===== src/rtl/pwm_pkg.sv =====
// Shared types and defaults for the multi-channel PWM generator.
package pwm_pkg;

  localparam int unsigned PWM_N_DEF  = 16;
  localparam int unsigned PWM_CH_DEF = 4;

  typedef enum logic {
    PWM_EDGE   = 1'b0,
    PWM_CENTER = 1'b1
  } pwm_mode_e;

  typedef enum logic {
    DIR_UP   = 1'b0,
    DIR_DOWN = 1'b1
  } pwm_dir_e;

  // Channel-select width; a single channel still gets a 1-bit select.
  function automatic int unsigned pwm_cw(input int unsigned ch);
    return (ch > 1) ? $clog2(ch) : 1;
  endfunction

endpackage


===== src/rtl/pwm_timebase.sv =====
// Shared PWM timebase: period counter with edge/center counting and
// boundary-latched period and mode.
module pwm_timebase
  import pwm_pkg::*;
#(
  parameter int unsigned N = PWM_N_DEF
) (
  input  logic         clk_i,
  input  logic         rst_i,
  input  logic         en_i,
  input  pwm_mode_e    mode_i,
  input  logic [N-1:0] period_i,
  output logic [N-1:0] cnt_o,
  output pwm_dir_e     dir_o,
  output logic         terminal_c_o
);

  logic [N-1:0] cnt_q, cnt_d;
  logic [N-1:0] per_q, per_d;
  logic [N-1:0] cnt_inc;
  pwm_dir_e     dir_q, dir_d;
  pwm_mode_e    mode_q, mode_d;

  assign cnt_inc = cnt_q + N'(1);

  // Last cycle of the current period.
  always_comb begin
    terminal_c_o = 1'b0;
    if (mode_q == PWM_EDGE) begin
      terminal_c_o = (cnt_q == per_q);
    end else begin
      terminal_c_o = (per_q == '0) || ((dir_q == DIR_DOWN) && (cnt_q == N'(1)));
    end
  end

  // Direction flips as the count reaches the peak, so the peak is a down cycle.
  always_comb begin
    cnt_d  = cnt_q;
    dir_d  = dir_q;
    per_d  = per_q;
    mode_d = mode_q;
    if (en_i) begin
      if (terminal_c_o) begin
        cnt_d  = '0;
        dir_d  = DIR_UP;
        per_d  = period_i;
        mode_d = mode_i;
      end else if (mode_q == PWM_EDGE) begin
        cnt_d = cnt_inc;
      end else if (dir_q == DIR_UP) begin
        cnt_d = cnt_inc;
        if (cnt_inc == per_q) begin
          dir_d = DIR_DOWN;
        end
      end else begin
        cnt_d = cnt_q - N'(1);
      end
    end
  end

  always_ff @(posedge clk_i) begin
    if (!rst_i) begin
      cnt_q  <= '0;
      dir_q  <= DIR_UP;
      per_q  <= '0;
      mode_q <= PWM_EDGE;
    end else begin
      cnt_q  <= cnt_d;
      dir_q  <= dir_d;
      per_q  <= per_d;
      mode_q <= mode_d;
    end
  end

  assign cnt_o = cnt_q;
  assign dir_o = dir_q;

endmodule


===== src/rtl/pwm_multi.sv =====
// Multi-channel PWM generator: double-buffered per-channel duty on a shared
// timebase, with a per-channel load handshake and registered outputs.
module pwm_multi
  import pwm_pkg::*;
#(
  parameter  int unsigned N  = PWM_N_DEF,
  parameter  int unsigned CH = PWM_CH_DEF,
  localparam int unsigned CW = pwm_cw(CH)
) (
  input  logic          clk,
  input  logic          rst,
  input  logic          en,
  input  pwm_mode_e     mode_in,
  input  logic [N-1:0]  period_in,
  input  logic          ld_valid,
  input  logic [CW-1:0] ld_ch,
  input  logic [N-1:0]  ld_duty,
  output logic          ld_ready,
  output logic [CH-1:0] pulse,
  output logic          eoc
);

  logic [N-1:0]  cnt;
  pwm_dir_e      dir;
  logic          terminal_c;
  logic          boundary_c;
  logic          accept_c;
  logic [CH-1:0] sel_c;

  logic [N-1:0]  shadow_q [CH];
  logic [N-1:0]  shadow_d [CH];
  logic [N-1:0]  duty_q   [CH];
  logic [N-1:0]  duty_d   [CH];
  logic [CH-1:0] pend_q, pend_d;
  logic [CH-1:0] pulse_d;
  logic          eoc_d;

  pwm_timebase #(
    .N(N)
  ) u_timebase (
    .clk_i        (clk),
    .rst_i        (rst),
    .en_i         (en),
    .mode_i       (mode_in),
    .period_i     (period_in),
    .cnt_o        (cnt),
    .dir_o        (dir),
    .terminal_c_o (terminal_c)
  );

  // Out-of-range channel selects decode to nothing, so they are never ready.
  always_comb begin
    sel_c = '0;
    for (int unsigned i = 0; i < CH; i++) begin
      sel_c[i] = (ld_ch == CW'(i));
    end
  end

  assign ld_ready   = |(sel_c & ~pend_q);
  assign accept_c   = ld_valid & ld_ready;
  assign boundary_c = en & terminal_c;

  // Boundary consumes only already-pending shadows; a same-cycle accept lands
  // on a non-pending channel and waits for the following boundary.
  // In the down half the compare is inclusive so high time is exactly 2*duty.
  always_comb begin
    shadow_d = shadow_q;
    duty_d   = duty_q;
    pend_d   = pend_q;
    pulse_d  = '0;
    eoc_d    = boundary_c;
    for (int unsigned i = 0; i < CH; i++) begin
      if (boundary_c && pend_q[i]) begin
        duty_d[i] = shadow_q[i];
        pend_d[i] = 1'b0;
      end
      if (accept_c && sel_c[i]) begin
        shadow_d[i] = ld_duty;
        pend_d[i]   = 1'b1;
      end
      pulse_d[i] = en & ((cnt < duty_q[i]) |
                         ((dir == DIR_DOWN) && (cnt == duty_q[i])));
    end
  end

  always_ff @(posedge clk) begin
    if (!rst) begin
      for (int unsigned i = 0; i < CH; i++) begin
        shadow_q[i] <= '0;
        duty_q[i]   <= '0;
      end
      pend_q <= '0;
      pulse  <= '0;
      eoc    <= 1'b1;
    end else begin
      for (int unsigned i = 0; i < CH; i++) begin
        shadow_q[i] <= shadow_d[i];
        duty_q[i]   <= duty_d[i];
      end
      pend_q <= pend_d;
      pulse  <= pulse_d;
      eoc    <= eoc_d;
    end
  end

endmodule


===== config.mk =====
export PLATFORM = asap7
export DESIGN_NAME = pwm_multi
export DESIGN_NICKNAME = d
export VERILOG_FILES = /design/src/rtl/pwm_pkg.sv /design/src/rtl/pwm_timebase.sv /design/src/rtl/pwm_multi.sv
export SDC_FILE = /design/constraint.sdc
export NUM_CORES = 1
export LEC_CHECK = 0
export BUFFER_PORTS_ARGS = -buffer_cell BUFx2_ASAP7_75t_R
export CAP_MARGIN = 20
export CORE_MARGIN = 1.5
export CORE_UTILIZATION = 52
export CORNER = TC
export CTS_BUF_LIST = BUFx4_ASAP7_75t_R BUFx8_ASAP7_75t_R
export DETAILED_ROUTE_END_ITERATION = 12
export PLACE_DENSITY_LB_ADDON = 0.12
export SYNTH_ARGS = -nofsm -noshare
export SYNTH_HDL_FRONTEND = slang
export SYNTH_SLANG_ARGS = --single-unit

===== constraint.sdc =====
# times in ps, capacitances in fF
create_clock -name clk -period 348 [get_ports clk]
set_clock_uncertainty 20 [all_clocks]
set_input_delay 34.8 -clock clk [delete_from_list [all_inputs] [get_ports clk]]
set_output_delay 34.8 -clock clk [all_outputs]
set_load 3 [all_outputs]

* Yosys cells after proc, flatten, opt, wreduce, memory -nomap -nowiden
Cells that the tools add are included.
Cells by class: $add $sub $neg 2, $mul 0, div/mod/pow operators 0, magnitude comparators 4, eq/ne operators 10, shift operators 0, multiplexer cells 16, bitwise operators 12, reduce and logical (&&, ||, !) cells 24
Operators by type and width (number):
- 16-bit == test | 6
- 16-bit < comparator | 4
- 16-bit two-way mux | 3
- 16-bit by 1-bit adder with 16-bit output (second input constant) | 1
- 16-bit by 1-bit == test with 1-bit output (second input constant) | 1
- 16-bit logical NOT | 1
- 16-bit by 1-bit subtractor with 16-bit output (second input constant) | 1
- 1-bit logical AND | 13
- 1-bit two-way mux | 13
- 2-bit nonzero test | 5
- 1-bit AND | 6
- 4-bit AND | 1
- 2-bit == test (second input constant) | 2
- 4-bit NOT | 1
- 1-bit OR | 4
- 2-bit AND reduction | 2
- 4-bit OR reduction | 1
- 2-bit by 1-bit == test with 1-bit output (second input constant) | 1
- 2-bit logical NOT | 1
- 1-bit logical OR | 1
Storage, ports and cells: flip-flop bits (word level) 171, bits in latches 0, bits in writable memories 0, memory bits (read-only) 0, bits of input ports 39, output and inout port bits 6, logic and storage cells 86, memories 0

* Depth between registers and ports, before layout
depth after elaboration 8, depth in mapped cells 10, gate-level depth less buffers 7

* Modules after synthesis
From an unflattened synthesis, not the netlist that was laid out.
Unflattened totals: cell total of the unflattened synthesis 1026, area total of the unflattened synthesis 136.323 um^2
By module, submodules not included:
- pwm_multi | instances 1, cells each 742, area an instance 100.864 um^2, seq. area each 39.949 um^2
- pwm_timebase | instances 1, cells each 284, area an instance 35.459 um^2, seq. area each 9.914 um^2

* Least setup slack after synthesis
OpenSTA, ideal clock, no wires.
kind register to register, from register u_timebase.cnt_q[4] (netlist: u_timebase.cnt_o[4]), to register duty_q[32] (netlist bit), setup time 20.1 ps, arrival time 325.3 ps, data required time 307.9 ps, path slack -17.4 ps, cell stages (with the launch flop) 11, buffers on the path 3, clock period less this slack 365.4 ps, cells stage by stage DFFHQNx1 -> BUFx6f -> AND4x1 -> AND3x1 -> AND5x1 -> OR3x2 -> NAND3x2 -> BUFx12f -> BUFx12f -> OAI21x1 -> OA211x2
Between the ends: longest elaborated chain between the ends 6, elaborated cells between the ends (all ways) 7, those cells by class 2 x eq/ne; 1 x mux; 1 x bitwise; 3 x reduce/logical
Ends and longest elaborated chain:
- start, declared | RTL line pwm_timebase.sv:18 | logic [N-1:0] cnt_q, cnt_d;
- start signal, assigned | RTL line pwm_timebase.sv:68 | cnt_q <= cnt_d;
- 16-bit by 1-bit == test with 1-bit output | RTL line pwm_timebase.sv:32 | terminal_c_o = (per_q == '0) || ((dir_q == DIR_DOWN) && (cnt_q == N'(1)));
- 1-bit logical AND | RTL line pwm_timebase.sv:32
- 1-bit logical OR | RTL line pwm_timebase.sv:32
- 1-bit two-way mux * | RTL line pwm_timebase.sv:29 | if (mode_q == PWM_EDGE) begin
- 1-bit AND * | RTL line pwm_multi.sv:61 | assign boundary_c = en & terminal_c;
- 1-bit logical AND * | RTL line pwm_multi.sv:73 | if (boundary_c && pend_q[i]) begin
- end signal, assigned by index | RTL line pwm_multi.sv:98 | duty_q[i] <= duty_d[i];
- end, declared | RTL line pwm_multi.sv:32 | logic [N-1:0] duty_q [CH];
Mark *: on every way between the ends. The rest lies on a longest branch, timed or not. A chain may end at the register's enable or synchronous reset.

* Worst setup path in the final report
from register u_timebase.cnt_q[1] (netlist: u_timebase.cnt_o[1]), to register duty_q[22] (netlist bit)
Same word-level chain as after synthesis.

==> impl_metrics.ini <==
[worst_setup_path]
cp-endpoint = duty_q[22]
critPathKind = flip-flop to flip-flop
crit_buf_inv = 1
crit_family = simple AND/OR/NAND/NOR gates
rr_endpoint = duty_q[22]
r2r_slack_ps = -18
startpoint = u_timebase.cnt_o[1]
reg2reg_from = u_timebase.cnt_o[1]
crit_fanout = 8
start_kind = flip-flop
cpMaxStageDelayCell = DFFHQNx1
critical_path_arrival_ps = 421
crit_chain = XNOR2x2 -> AND4x1 -> AND5x1 -> AO21x2 -> NAND3x2 -> BUFx6f -> OR2x2 -> OA211x2
endpoint_kind = flip-flop
cpPeakStageDelay_ps = 72
reg2reg_depth = 8
cp.depth = 8
crit_required_ps = 403

[cts]
clk_pin_slew_ps = 21
clock_sinks = 171
cts-htree-levels = 4
numCtsBuffers = 17
clk_latency_ps = 83
cts_tree = built
cts_buffer_depth = 2
root_buffer = BUFx4

[drt]
drc_errors = 0
drt_pass1_iterations = 4
detail-route-antenna-nets = 0
vias = 9887
drt_wl_total_um = 3027
route.m4.wl_um = 191
wl_per_cell_um = 2.345
wl_m3_um = 1570
viasPerCell = 7.658
drt-initial-drc-count = 305
m2_length_um = 1192

[floorplan]
dieArea_um2 = 366.4
initial_utilization = 0.5285
num_rows = 59
io_pins = 45
coreArea_um2 = 256.3
die_w_um = 19.14
die_y_um = 19.14

[place]
portBuffers = 44
dp.cells = 1179
pre_cts_slack_ps = -20.55
postPlaceCellArea_um2 = 143.4
globalplace.congestion = 0.5793
post-dp-hpwl_um = 2159

[global_route]
overflow = 0
first_global_vias = 8879
grt_max_degree = 51
grt_usage = 0.09785
grt_pass1_wl_um = 4594

[sta]
rsz0062_at_grt = true
setup_ws_ps = -18.18
finalSetupViolCount = 94
fin_crit_ps = 366.2
period_share = 1.052
relSlewSlack = 0.5799
tns_ps = -1302
max_freq_mhz = 2731
drv_slew = 0
hold_violations = 0
hold_ws_ps = 5.874
worstMarginPinSlew_ps = 134.4

[synthesis]
synth_top_area_share = 0.3681
synth_top_area_cell = DFFHQNx1
synth_area_leaders = DFFHQNx1 37%, OA211x2 15%, XNOR2x2 6.6%
synth.ff_latch_count = 171
async_reset_ff_frac = 0
synthFlopType = DFFHQNx1
yosysWarnings = 1
syn_area_um2 = 135.5
yosysUniqueCellTypes = 40
syn_inst = 1007
synth.most_common_cell = OA211x2
yosysSeqAreaShare = 0.3681
avgSynthCellArea_um2 = 0.1345
syn_nets = 1046
yosys-top-cells-count = 172 x OA211x2, 171 x DFFHQNx1, 129 x INVx1, 72 x OR2x2, 66 x OAI21x1

[pwr]
pwr_density_cell_nw_per_um2 = 11540
irDropWorstVdd_mv = 6.841
total_power_mw = 1.804
leakage_nw = 168.0

[hold_path]
hold_path_class = input pin to flip-flop
hp-start = rst

[finish]
nets = 1200
antenna_cells = 0
synthToLayoutAreaGrowth_pct = 15.34
finalInstanceArea_um2 = 156.3
postLayoutCoreUtil = 0.6095
final_cells = 1291
drive_above_1_share = 0.5260

[job]
maxCapViolations = 0

[outcome]
violations = setup timing
status = complete, but fails checks
-- metal layers --
layer,track usage,vias up,share of wire
M1,-,3832,-
M2,0.2251,5551,0.39
M3,0.2094,440,0.52
M4,0.01728,64,0.063
M5,0.02074,0,0.024
M6,0,0,0
M7,0,-,0
-- worst min-delay path by stage --
stage,endpoint,depth (start not counted)
finish,eoc,3
CTS,u_timebase.cnt_o[15],3
global route,shadow_q[10],4
floorplan,u_timebase.mode_q,1
global placement,u_timebase.per_q[12],2
detailed placement,u_timebase.per_q[13],2
-- cells by family after synthesis --
| logic type | synth area share |
|---|---|
| simple gates | 0.1548 |
| fa+ha+maj | 0.01162 |
| compound gates | 0.2882 |
| xor+xnor | 0.08179 |
| buf+inv | 0.09557 |
| flops | 0.3681 |
-- where the power goes --
| group | switching (mW) | internal (mW) |
|---|---|---|
| logic | 0.294 | 0.335 |
| clock network | 0.265 | 0.192 |
| registers | 0.0455 | 0.673 |
-- worst reg2reg max path: cells and delay by family, from the launching register on --
family | cells | stage delay (ps)
AND/OR/NAND/NOR | 4 | 129
flip-flops | 1 | 72
AO/OA/AOI/OAI | 2 | 70
XOR/XNOR | 1 | 39
buffers and inverters | 1 | 30
-- cells in the final DEF, fill, tap and decap left out, types with 4 or more instances in the layout --
cell type,netlist,final
OR2x2,72,74
MAJx2,12,12
AO21x1,24,24
AO32x1,5,5
XNOR2x2,56,56
AOI221x1,4,4
OAI21x1,66,66
AND5x1,7,7
AOI21x1,14,14
BUFx6f,2,14
OA21x2,11,11
OA211x2,172,172
AND4x1,15,15
NAND2x1,22,20
NOR3x1,5,5
BUFx3,17,77
AND2x2,23,23
OA221x2,4,4
BUFx12f,6,4
INVx1,129,129
OR2x6,4,5
AO22x1,16,16
BUFx8,0,16
AO221x1,12,12
NOR2x1,15,15
DFFHQNx1,171,171
XOR2x2,12,12
OR3x1,13,13
NAND3x1,4,4
BUFx2,48,112
AND3x1,30,29
OR4x1,5,5
-- registers in the layout (all words and copies together) (netlist names) --
name               flops
duty_q                64
u_timebase.mode_q      1
u_timebase.dir_o       1
pulse                  4
u_timebase.per_q      16
shadow_q              64
eoc                    1
pend_q                 4
u_timebase.cnt_o      16
-- repair_timing --
action                                 CTS  global route
setup buffers                            5             2
resized for setup                       14             5
pin swaps                               14            13
cloned                                   4             2
setup endpoints to repair               94            97
endpoints found under the hold margin   85             0
hold buffers                            68             0
-- final cells by class --
cell class                 instances  area, um^2
timing repair buffer             209       18.23
inverter                         129       5.642
clock inverter                    14       2.931
multi-input combinational        633       73.25
sequential                       171       49.86
fill                            1330       100.1
clock buffer                      17       2.901
tap                              118       3.441
Power figures use the tool's default switching activity.
